## src/rtl/bus_access_sequencer.sv

```systemverilog
// ---------------------------------------------------------------------------
// bus_access_sequencer
//
// Sequences one CPU load/store at a time onto a 32-bit req/ack memory bus.
// Loads return through an external data-bus organizer: the captured memory
// word goes out on o_org_db with a control code on o_org_ctrl. The organized
// word comes back on i_org_data, where the wanted byte or half is selected
// and extended.
//
// Ports:
//   i_clk, i_rst       clock (rising edge), asynchronous active-high reset
//   i_cpu_*            request side: req, we, size, signed, addr, wdata
//   o_cpu_ready/err    one-cycle completion pulse and error flag
//   o_cpu_rdata        load result, held until the next load completes
//   o_busy             high whenever the sequencer is not idle
//   o_mem_*/i_mem_*    memory bus: req, we, be, addr, wdata / ack, rdata
//   o_org_db/o_org_ctrl, i_org_data   organizer interface
// ---------------------------------------------------------------------------
module bus_access_sequencer #(
    parameter int unsigned TIMEOUT_CYCLES = 16
) (
    input  logic        i_clk,
    input  logic        i_rst,
    input  logic        i_cpu_req,
    input  logic        i_cpu_we,
    input  logic [1:0]  i_cpu_size,
    input  logic        i_cpu_signed,
    input  logic [31:0] i_cpu_addr,
    input  logic [31:0] i_cpu_wdata,
    output logic        o_cpu_ready,
    output logic        o_cpu_err,
    output logic [31:0] o_cpu_rdata,
    output logic        o_busy,
    output logic        o_mem_req,
    output logic        o_mem_we,
    output logic [3:0]  o_mem_be,
    output logic [31:0] o_mem_addr,
    output logic [31:0] o_mem_wdata,
    input  logic        i_mem_ack,
    input  logic [31:0] i_mem_rdata,
    output logic [31:0] o_org_db,
    output logic [1:0]  o_org_ctrl,
    input  logic [31:0] i_org_data
);

    localparam logic [1:0] SizeWord = 2'b00;
    localparam logic [1:0] SizeHalf = 2'b01;
    localparam logic [1:0] SizeByte = 2'b10;

    localparam logic [7:0] CntLast = 8'(TIMEOUT_CYCLES - 1);

    typedef enum logic [2:0] {
        StIdle,
        StAccess,
        StAlign,
        StResp,
        StErrResp
    } state_e;

    state_e      r_state;
    state_e      w_next_state;

    logic        r_we;
    logic [1:0]  r_size;
    logic        r_signed;
    logic [1:0]  r_addr_lo;
    logic [7:0]  r_cnt;
    logic [31:0] r_mem_addr;
    logic [3:0]  r_mem_be;
    logic [31:0] r_mem_wdata;
    logic [31:0] r_org_db;
    logic [1:0]  r_org_ctrl;
    logic [31:0] r_cpu_rdata;

    logic        w_accept;
    logic        w_fault;
    logic        w_timeout;
    logic [3:0]  w_be;
    logic [31:0] w_wdata;
    logic [1:0]  w_ctrl;
    logic [7:0]  w_byte;
    logic [31:0] w_load_result;

    assign w_accept  = (r_state == StIdle) && i_cpu_req;
    // Last allowed ACCESS cycle: the counter reaches TIMEOUT_CYCLES at its end.
    assign w_timeout = (r_cnt == CntLast);

    // Request decode: alignment check, lane enables, lane replication, organizer code.
    always_comb begin
        w_fault = 1'b0;
        w_be    = 4'b0000;
        w_wdata = 32'h0;
        w_ctrl  = 2'b00;
        unique case (i_cpu_size)
            SizeWord: begin
                w_fault = (i_cpu_addr[1:0] != 2'b00);
                w_be    = 4'b1111;
                w_wdata = i_cpu_wdata;
                w_ctrl  = 2'b00;
            end
            SizeHalf: begin
                w_fault = i_cpu_addr[0];
                w_be    = i_cpu_addr[1] ? 4'b1100 : 4'b0011;
                w_wdata = {2{i_cpu_wdata[15:0]}};
                w_ctrl  = i_cpu_addr[1] ? 2'b10 : 2'b01;
            end
            SizeByte: begin
                w_fault = 1'b0;
                w_be    = 4'b0001 << i_cpu_addr[1:0];
                w_wdata = {4{i_cpu_wdata[7:0]}};
                w_ctrl  = i_cpu_addr[1] ? 2'b10 : 2'b01;
            end
            default: begin
                w_fault = 1'b1;
            end
        endcase
    end

    // The organizer has already moved the target half into bits 15:0.
    always_comb begin
        w_byte        = r_addr_lo[0] ? i_org_data[15:8] : i_org_data[7:0];
        w_load_result = i_org_data;
        unique case (r_size)
            SizeHalf: w_load_result = {{16{r_signed & i_org_data[15]}}, i_org_data[15:0]};
            SizeByte: w_load_result = {{24{r_signed & w_byte[7]}}, w_byte};
            default:  w_load_result = i_org_data;
        endcase
    end

    // Next state and state-decoded outputs.
    always_comb begin
        w_next_state = r_state;
        o_busy       = 1'b1;
        o_mem_req    = 1'b0;
        o_mem_we     = 1'b0;
        o_cpu_ready  = 1'b0;
        o_cpu_err    = 1'b0;
        unique case (r_state)
            StIdle: begin
                o_busy = 1'b0;
                if (i_cpu_req) begin
                    w_next_state = w_fault ? StErrResp : StAccess;
                end
            end
            StAccess: begin
                o_mem_req = 1'b1;
                o_mem_we  = r_we;
                // Ack takes priority over an expiring timeout.
                if (i_mem_ack) begin
                    w_next_state = r_we ? StResp : StAlign;
                end else if (w_timeout) begin
                    w_next_state = StErrResp;
                end
            end
            StAlign: begin
                w_next_state = StResp;
            end
            StResp: begin
                o_cpu_ready  = 1'b1;
                w_next_state = StIdle;
            end
            StErrResp: begin
                o_cpu_ready  = 1'b1;
                o_cpu_err    = 1'b1;
                w_next_state = StIdle;
            end
            default: begin
                w_next_state = StIdle;
            end
        endcase
    end

    always_ff @(posedge i_clk or posedge i_rst) begin
        if (i_rst) begin
            r_state     <= StIdle;
            r_we        <= 1'b0;
            r_size      <= 2'b00;
            r_signed    <= 1'b0;
            r_addr_lo   <= 2'b00;
            r_cnt       <= 8'd0;
            r_mem_addr  <= 32'h0;
            r_mem_be    <= 4'b0000;
            r_mem_wdata <= 32'h0;
            r_org_db    <= 32'h0;
            r_org_ctrl  <= 2'b00;
            r_cpu_rdata <= 32'h0;
        end else begin
            r_state <= w_next_state;
            if (w_accept) begin
                r_we      <= i_cpu_we;
                r_size    <= i_cpu_size;
                r_signed  <= i_cpu_signed;
                r_addr_lo <= i_cpu_addr[1:0];
                r_cnt     <= 8'd0;
                // Bus-facing registers only move for accesses that reach the bus.
                if (!w_fault) begin
                    r_mem_addr  <= {i_cpu_addr[31:2], 2'b00};
                    r_mem_be    <= w_be;
                    r_mem_wdata <= w_wdata;
                    r_org_ctrl  <= w_ctrl;
                end
            end
            if (r_state == StAccess) begin
                r_cnt <= r_cnt + 8'd1;
                if (i_mem_ack && !r_we) begin
                    r_org_db <= i_mem_rdata;
                end
            end
            if (r_state == StAlign) begin
                r_cpu_rdata <= w_load_result;
            end
        end
    end

    assign o_mem_addr  = r_mem_addr;
    assign o_mem_be    = r_mem_be;
    assign o_mem_wdata = r_mem_wdata;
    assign o_org_db    = r_org_db;
    assign o_org_ctrl  = r_org_ctrl;
    assign o_cpu_rdata = r_cpu_rdata;

endmodule

```

## config.mk

```make
export PLATFORM = ihp-sg13g2
export DESIGN_NAME = bus_access_sequencer
export DESIGN_NICKNAME = d
export VERILOG_FILES = /design/src/rtl/bus_access_sequencer.sv
export SDC_FILE = /design/constraint.sdc
export NUM_CORES = 1
export LEC_CHECK = 0
export ABC_AREA = 1
export BUFFER_PORTS_ARGS = -buffer_cell sg13g2_buf_2
export CAP_MARGIN = 20
export CELL_PAD_IN_SITES_DETAIL_PLACEMENT = 1
export CELL_PAD_IN_SITES_GLOBAL_PLACEMENT = 1
export CORE_MARGIN = 20
export CORE_UTILIZATION = 43
export CTS_CLUSTER_DIAMETER = 100
export DETAILED_ROUTE_END_ITERATION = 8
export PLACE_DENSITY = 0.95
export SYNTH_ARGS = -nofsm -noshare
export SYNTH_HDL_FRONTEND = slang
export SYNTH_SLANG_ARGS = --single-unit
```

## constraint.sdc

```tcl
create_clock -name i_clk -period 9.9 [get_ports i_clk]
set_clock_uncertainty 0.05 [all_clocks]
set_input_delay 1.98 -clock i_clk [delete_from_list [all_inputs] [get_ports i_clk]]
set_output_delay 1.98 -clock i_clk [all_outputs]
set_load 0.005 [all_outputs]
```

==> flow_metrics.tcl, run 1 <==
set metrics [dict create \
    outcome "finished, violations left" \
    violations "max-fanout violations" \
    metal3_length_um 14600 \
    synth_flop_cell "dfrbpq_1" \
    num_antenna_cells 0 \
    finalHoldViolations 0 \
    finalSetupViolCount 0 \
    r2r_start "r_state[0]$_DFFE_PP0P_" \
    synth_compound_area_frac 0.0940 \
    dp_hpwl_um 25500 \
    synth.top_cell.area_share 0.597 \
    synth-seq-area-share 0.597 \
    netlist_top_cells_area "dfrbpq_1, mux2_1, nor2_1, a21oi_1, a22oi_1" \
    cts-root-buf "buf_8" \
    worst-path-max-fanout 8 \
    worstMarginPinSlew_ns 0.466 \
    tap_cells 0 \
    htree_levels 5 \
    setup_tns_ns 0 \
    maxSlewViolCount 0 \
    rows 43 \
    drv_cap 0 \
    die_w_um 208 \
    overflow 0 \
    setup_slack_ns 6.42 \
    syn_avg_cell_area_um2 20.2 \
    viasPerCell 5.84 \
    drc 0 \
    initial_utilization 0.446 \
    grt_pass1_vias 6178 \
    insertion_delay_ns 0.37 \
    synth_xor_area_frac 0.00119 \
    clk_path_buf_depth 3 \
    grtUsageTotal 0.0999 \
    synth_comb_area_leader "simple AND/OR/NAND/NOR gates" \
    start_kind "primary input" \
    dp_cells 907 \
    drv_fanout 1 \
    relSlewSlack 0.814 \
    synth_simple_gate_area_frac 0.125 \
    clock-sinks 148 \
    grt_antenna_before_repair 0 \
    drive_above_1_share 0.351 \
    synth-seq-cells 148 \
    worst_ep_arrival_time_ns 3.67 \
    ir_drop_v 0.00268 \
    rsz0062_at_grt "no" \
    wl_metal2_um 17500 \
    wl_per_cell_um 34.0 \
    nets 1094 \
    timing.fmax_mhz 288 \
    final_util 0.587 \
    ys.warnings.count 1 \
    first_pass_iters 4 \
    numCtsBuffers 49 \
    fin_crit_sh 0.351 \
    drt_iter0_drc 321 \
    grt_first_pass_wirelength_um 47900 \
    synthDistinctLibCells 28 \
    setup.worst_path.class "in2reg" \
    synth_mux_area_frac 0.0985 \
    grt_max_degree 17 \
    clk_transition_reported_paths_ns 0.02 \
    dieArea_um2 43300 \
    hold_path.class "reg2reg" \
    syn_area_um2 12200 \
    synth_cells 601 \
    core-area_um2 27200 \
    die_h_um 208 \
    wirelength_um 32900 \
    fin_crit_ns 3.48 \
    synth_commonest_cells "dfrbpq_1, mux2_1, nor2_1" \
    wl_metal4_um 755 \
    place_congestion 0.599 \
    end_kind "register" \
    cts_tree "done" \
    postCtsSetupRepairBufs 0 \
    ctsResizeCount 0 \
    p_per_area_nw_per_um2 165 \
    synth_most_common_cell "dfrbpq_1" \
    num_vias 5657 \
    synth_top_cell_by_area "dfrbpq_1" \
    syn_to_final_growth_pct 31.6 \
    post-place-ws_ns 6.06 \
    totalPowerFinal_uw 2640 \
    ioPinCount 275 \
    cp.required_ns 10.10 \
    io_buffers 272 \
    postCtsHoldBufs 0 \
    worstHoldStart "o_cpu_rdata[5]$_DFFE_PP0P_" \
    layout.cells.non_filler 968 \
    cp-startpoint "i_cpu_size[0]" \
    p_leak_uw 0.730 \
    ant_nets 0 \
]
## power breakdown
part / internal, uW / switching (uW)
sequential: 1210 / 106
clock: 482 / 211
combinational: 318 / 316
total: 2010 / 634
## path summary, 6_finish.rpt
| kind | to | slack [ns] | cells past startpoint |
|---|---|---|---|
| max | o_mem_addr[19]$_DFFE_PP0P_ | 6.42 | 11 |
| min | o_cpu_rdata[5]$_DFFE_PP0P_ | 0.24 | 2 |
| max reg2reg | o_mem_addr[19]$_DFFE_PP0P_ | 7.87 | 9 |
| min reg2reg | o_cpu_rdata[5]$_DFFE_PP0P_ | 0.24 | 2 |
| max in group asynchronous | o_cpu_rdata[1]$_DFFE_PP0P_ | 6.61 | 8 |
| min in group asynchronous | o_mem_addr[8]$_DFFE_PP0P_ | 1.90 | 2 |
## cells in the final DEF, fill, tap and decap left out, drive strengths merged
master,count
nand4,1
nor2b,25
nand3,20
buf,388
mux2,66
inv,64
tielo,2
a21o,1
o21ai,34
a22oi,31
nor2,67
a221oi,8
xor2,1
dfrbpq,148
nor3,22
a21oi,40
nand2b,2
nand2,48
## worst max-delay path: stages
cell and delay, ns:
buf_2 0.09, inv_2 0.07, nand2_1 0.08, nand2_1 0.07
nand2_2 0.07, nand2_2 0.17, buf_1 0.24, buf_1 0.21
buf_1 0.24, buf_1 0.24, mux2_1 0.22
## state kept, by name (all words and copies together), names as in the netlist
register     cells
r_size           2
r_cnt            8
o_mem_addr      30
o_org_db        32
r_we             1
o_org_ctrl       2
o_mem_be         4
o_cpu_rdata     32
o_mem_wdata     32
r_signed         1
r_state          3
r_addr_lo        1
## per-layer routing
metal	global-route usage	part of all wire	vias up
Metal1	-	-	2886
Metal3	0.156	0.44	106
Metal2	0.251	0.53	2661
Metal5	0	0.0012	-
Metal4	0.00290	0.023	4
## metrics by stage
step | cell area [um^2] | hold slack [ns]
after global routing | 16000 | 0.262
after detailed placement | 14400 | 0.241
after global placement | 14400 | 0.234
final | 16000 | 0.243
after floorplan | 12200 | 0.224
after CTS | 16000 | 0.248
## kinds of logic (layout without fill, tap and decap cells)
logic type                after synthesis  count (layout)
AOI/OAI and AO/OA                     114             114
buffers and inverters                  86             452
other                                   1               2
xor gates and xnor gates                1               1
DFF                                   148             148
and+or+nand+nor                       185             185
muxes                                  66              66
## cell type report
| class | count | area (um^2) |
|---|---|---|
| clock buffers | 49 | 1500 |
| tie cells | 2 | 14.5 |
| clock inverters | 12 | 65.3 |
| inverters | 52 | 332 |
| multi-input cells | 366 | 3870 |
| fillers | 1752 | 11200 |
| repair buffers | 339 | 2950 |
| flip-flops and latches | 148 | 7250 |
Note: power is estimated with default switching activity, not from simulation.
==> run 2, diff against run 1 <==
--- a/config.mk
+++ b/config.mk
@@ -11,10 +11,10 @@
 export CELL_PAD_IN_SITES_DETAIL_PLACEMENT = 1
 export CELL_PAD_IN_SITES_GLOBAL_PLACEMENT = 1
 export CORE_MARGIN = 20
-export CORE_UTILIZATION = 43
+export CORE_UTILIZATION = 40
 export CTS_CLUSTER_DIAMETER = 100
 export DETAILED_ROUTE_END_ITERATION = 8
-export PLACE_DENSITY = 0.95
+export PLACE_DENSITY = 0.94
 export SYNTH_ARGS = -nofsm -noshare
 export SYNTH_HDL_FRONTEND = slang
 export SYNTH_SLANG_ARGS = --single-unit
==> constraint.sdc (replaced) <==
create_clock -name i_clk -period 3.55 [get_ports i_clk]
set_clock_uncertainty 0.05 [all_clocks]
set_input_delay 0.71 -clock i_clk [delete_from_list [all_inputs] [get_ports i_clk]]
set_output_delay 0.71 -clock i_clk [all_outputs]
set_load 0.005 [all_outputs]
==> flow_metrics.tcl, run 2 (synthesis results as in run 1) <==
set metrics [dict create \
    layout_commonest_cell "buf_2" \
    initial_utilization 0.411 \
    num_antenna_cells 0 \
    maxSlewViolCount 0 \
    relSlewSlack 0.903 \
    ff2ff_setup_slack_ns 1.87 \
    end_kind "register" \
    cts_tree "done" \
    grt_antenna_before_repair 0 \
    wl_metal2_um 16500 \
    wl_per_cell_um 32.4 \
    drc 0 \
    post-place-ws_ns 1.32 \
    reg2regPathDepth 8 \
    totalPowerFinal_uw 7340 \
    die_h_um 214 \
    clk_transition_reported_paths_ns 0.02 \
    grt_pass1_vias 6115 \
    crit_family "buffers and inverters" \
    p_clk_frac 0.264 \
    place_congestion 0.615 \
    rsz0062_at_grt "no" \
    violations "max-fanout violations" \
    dp_hpwl_um 25300 \
    p_per_area_nw_per_um2 459 \
    clock-sinks 148 \
    drv_fanout 1 \
    r2r_start "r_state[1]$_DFFE_PP0P_" \
    cts-root-buf "buf_8" \
    metal3_length_um 14300 \
    worstMarginPinSlew_ns 0.242 \
    hold_depth 2 \
    drt_iter0_drc 215 \
    finalHoldViolations 0 \
    setup_slack_ns 1.70 \
    grt.busiest_layer "Metal2" \
    final_util 0.541 \
    fin_crit_ns 1.85 \
    worst-path-buf-inv 5 \
    ioPinCount 275 \
    p_leak_uw 0.871 \
    insertion_delay_ns 0.37 \
    switching_share 0.237 \
    worst_ep_arrival_time_ns 2.05 \
    fill_cells 1949 \
    rows 45 \
    use_metal4 0.000680 \
    drv_cap 0 \
    combPwrFrac 0.239 \
    timing.fmax_mhz 539 \
    syn_to_final_growth_pct 31.5 \
    numCtsBuffers 49 \
    tap_cells 0 \
    finalSetupViolCount 0 \
    worst-path-max-fanout 8 \
    core-area_um2 29600 \
    drive_above_1_share 0.353 \
    outcome "finished, violations left" \
    start_kind "primary input" \
    r2r_end "o_mem_addr[29]$_DFFE_PP0P_" \
    postCtsHoldBufs 0 \
    holdPathEnd "o_org_ctrl[1]$_DFFE_PP0P_" \
    cp_cell_sequence "buf_2, inv_2, nand2_1, nand2_1, nand2_2, nand2_2, buf_1, buf_1, buf_1, mux2_1" \
    wl_metal4_um 383 \
    power.internal_uw 5610 \
    worstHoldStart "o_org_ctrl[1]$_DFFE_PP0P_" \
    dieArea_um2 45900 \
    max_stage_delay_ns 0.26 \
    htree_levels 5 \
    grt.metal3_usage 0.145 \
    p_switching_uw 1740 \
    hold_path.class "reg2reg" \
    grtUsageTotal 0.0901 \
    final_cell_mix "buf_2, dfrbpq_1, mux2_1" \
    die_w_um 214 \
    setup.worst_path.class "in2reg" \
    metal2_usage 0.222 \
    ctsResizeCount 0 \
    cp.required_ns 3.75 \
    ant_nets 0 \
    crit_top_cell "buf_1" \
    wirelength_um 31400 \
    io_buffers 272 \
    pwr-share-seq 0.498 \
    ir_drop_v 0.00844 \
    num_vias 5462 \
    grt_first_pass_wirelength_um 46000 \
    nets 1093 \
    first_pass_iters 4 \
    postCtsSetupRepairBufs 0 \
    grt_max_degree 17 \
    overflow 0 \
    clk_path_buf_depth 3 \
    fin_crit_sh 0.522 \
    viasPerCell 5.65 \
    setup_tns_ns 0 \
    slowest_stage "buf_1" \
]
-- run 2: cell types whose count changed in the layout (fill, tap and decap cells not counted) --
cell and delta:
buf_1 -2, buf_2 +1
-- run 2: cell type report --
class	instances	area (um^2)	share of cell area
Clock buffer	49	1500	0.0941
Multi-Input combinational cell	366	3870	0.242
Timing Repair Buffer	338	2950	0.184
Inverter	52	332	0.0208
Tie cell	2	14.5	0.000908
Sequential cell	148	7250	0.454
Clock inverter	12	65.3	0.00409
-- run 2: stage by stage --
stage / hold WS (ns) / area (um^2) / cells
CTS: 0.244 / 16000 / 967
global route: 0.260 / 16000 / 967
detailed placement: 0.239 / 14400 / 906
global placement: 0.228 / 14400 / 906
floorplan: 0.224 / 12200 / 602
finish: 0.238 / 16000 / 967
-- run 2: per-layer routing --
layer | vias up | part of all wire
Metal1 | 2880 | -
Metal2 | 2532 | 0.53
Metal3 | 46 | 0.46
Metal4 | 4 | 0.012
Metal5 | - | 0.0033
-- run 2: worst max-delay path by stage --
stage | start | endpoint | cells after the start
4_1_cts | i_cpu_size[0] | o_mem_addr[29]$_DFFE_PP0P_ | 10
6_report | i_cpu_size[0] | o_mem_addr[29]$_DFFE_PP0P_ | 10
2_1_floorplan | i_rst | o_cpu_rdata[0]$_DFFE_PP0P_ | 1
3_5_place_dp | i_cpu_size[0] | o_mem_addr[29]$_DFFE_PP0P_ | 10
5_1_grt | i_cpu_size[0] | o_mem_addr[29]$_DFFE_PP0P_ | 10
3_3_place_gp | i_cpu_size[0] | o_mem_addr[8]$_DFFE_PP0P_ | 10
-- run 2: worst min-delay path, stage by stage (launching register included) --
cell and delay (ns):
dfrbpq_1 0.17, nand2_1 0.04, o21ai_1 0.04
-- run 2: power groups by stage --
stage	registers, uW	clock network, uW	logic, uW
after floorplan	3640	0	898
after global placement	3640	0	1710
after detailed placement	3660	0	1780
after CTS	3660	1960	1790
after global routing	3720	2050	1950
final	3660	1940	1750
==> run 3, diff against run 2 <==
--- a/config.mk
+++ b/config.mk
@@ -11,10 +11,10 @@
 export CELL_PAD_IN_SITES_DETAIL_PLACEMENT = 1
 export CELL_PAD_IN_SITES_GLOBAL_PLACEMENT = 1
 export CORE_MARGIN = 20
-export CORE_UTILIZATION = 40
+export CORE_UTILIZATION = 36
 export CTS_CLUSTER_DIAMETER = 100
 export DETAILED_ROUTE_END_ITERATION = 8
-export PLACE_DENSITY = 0.94
+export PLACE_DENSITY = 0.9
 export SYNTH_ARGS = -nofsm -noshare
 export SYNTH_HDL_FRONTEND = slang
 export SYNTH_SLANG_ARGS = --single-unit
==> constraint.sdc (replaced) <==
create_clock -name i_clk -period 1.7 [get_ports i_clk]
set_clock_uncertainty 0.05 [all_clocks]
set_input_delay 0.34 -clock i_clk [delete_from_list [all_inputs] [get_ports i_clk]]
set_output_delay 0.34 -clock i_clk [all_outputs]
set_load 0.005 [all_outputs]
==> flow_metrics.tcl, run 3 (synthesis results as in run 1) <==
set metrics [dict create \
    grt_first_pass_wirelength_um 47200 \
    grt_antenna_before_repair 0 \
    outcome "finished, violations left" \
    drc 0 \
    grt_max_degree 17 \
    finalHoldViolations 0 \
    rsz0062_at_grt "no" \
    ioPinCount 275 \
    core-area_um2 32600 \
    dieArea_um2 50100 \
    num_antenna_cells 0 \
    use_metal4 0 \
    wl_per_cell_um 32.4 \
    drive_above_1_share 0.359 \
    place_congestion 0.608 \
    max_stage_delay_ns 0.19 \
    grt_pass1_vias 6255 \
    numCtsBuffers 49 \
    drv_fanout 1 \
    cp.required_ns 1.31 \
    p_per_area_nw_per_um2 953 \
    cp-startpoint "r_state[1]$_DFFE_PP0P_" \
    setup_tns_ns 0 \
    dp_hpwl_um 26100 \
    ctsResizeCount 0 \
    end_kind "primary output" \
    ff2ff_setup_slack_ns 0.28 \
    crit_family "buffers and inverters" \
    cts-root-buf "buf_8" \
    postCtsHoldBufs 0 \
    grt.busiest_layer "Metal2" \
    worstMarginPinSlew_ns 0.245 \
    clk_transition_reported_paths_ns 0.02 \
    cts_tree "done" \
    rows 47 \
    layout_commonest_cell "buf_2" \
    initial_utilization 0.373 \
    slowest_stage "dfrbpq_1" \
    relSlewSlack 0.902 \
    r2r_start "r_state[2]$_DFFE_PP0P_" \
    hold_path.class "in2reg" \
    overflow 0 \
    viasPerCell 5.66 \
    final_util 0.494 \
    first_pass_iters 4 \
    num_vias 5520 \
    worst-path-buf-inv 3 \
    grtUsageTotal 0.0834 \
    die_h_um 224 \
    hold_depth 3 \
    finalSetupViolCount 0 \
    timing.fmax_mhz 664 \
    cp.depth 5 \
    start_kind "register" \
    syn_to_final_growth_pct 32.4 \
    p_leak_uw 1.06 \
    hold_ws_ns 0.0962 \
    tap_cells 0 \
    postCtsSetupRepairBufs 0 \
    reg2regPathDepth 8 \
    maxSlewViolCount 0 \
    wirelength_um 31700 \
    nets 1102 \
    worst-path-max-fanout 8 \
    die_w_um 224 \
    drt_iter0_drc 219 \
    worst_ep_arrival_time_ns 1.12 \
    clock-sinks 148 \
    final_cell_mix "buf_2, dfrbpq_1, mux2_1, buf_1, nor2_1" \
    grt.metal3_usage 0.139 \
    io_buffers 272 \
    ir_drop_v 0.00701 \
    worstHoldStart "i_cpu_we" \
    metal2_usage 0.201 \
    fin_crit_ns 1.51 \
    setup.worst_path.class "reg2out" \
    drv_cap 0 \
    violations "max-fanout violations" \
    clk_path_buf_depth 3 \
    cp_cell_sequence "nor2_2, nand2_2, inv_4, buf_1, buf_2" \
    fin_crit_sh 0.886 \
    htree_levels 5 \
    insertion_delay_ns 0.37 \
    ant_nets 0 \
]
[run 3: layer usage]
metal   part of all wire  wire length (um)
Metal5           0.00013                 4
Metal4            0.0074               234
Metal3              0.46             14600
Metal2              0.53             16800
[run 3: worst register-to-register path, stage delays in order, from the launching register on]
cell and delay (ns):
dfrbpq_1 0.18, inv_1 0.05, nand2_1 0.07, nor2_1 0.20
inv_1 0.21, buf_1 0.18, buf_1 0.17, a21oi_1 0.12
a22oi_1 0.07
[run 3: worst paths after layout]
path / to
worst max-delay path: o_mem_req
worst min-delay path: r_we$_DFFE_PP0P_
worst max register to register: o_cpu_rdata[2]$_DFFE_PP0P_
worst min register to register: o_mem_wdata[11]$_DFFE_PP0P_
max in group asynchronous: o_cpu_rdata[17]$_DFFE_PP0P_
min in group asynchronous: r_cnt[6]$_DFFE_PP0P_
[run 3: cell type report]
type / count / area (um^2)
Sequential cell: 148 / 7250
Timing Repair Buffer: 347 / 3050
Multi-Input combinational cell: 366 / 3870
Clock buffer: 49 / 1500
Fill cell: 2185 / 16500
Tie cell: 2 / 14.5
Inverter: 52 / 337
Clock inverter: 12 / 65.3
[run 3: per-stage QoR]
stage                     worst slack (ns)  std cells  instance area [um^2]  total power (uW)
after floorplan                      0.457        602                 12200              9440
after CTS                            0.151        976                 16100             15500
final                                0.194        976                 16100             15300
after global routing                0.0685        976                 16100             16100
after global placement               0.187        915                 14500             11200
after detailed placement             0.117        915                 14500             11400
[run 3: power by group]
group / internal (uW) / switching (uW)
Combinational: 1880 / 1800
Clock: 2810 / 1220
Sequential: 7040 / 588
Total: 11700 / 3610
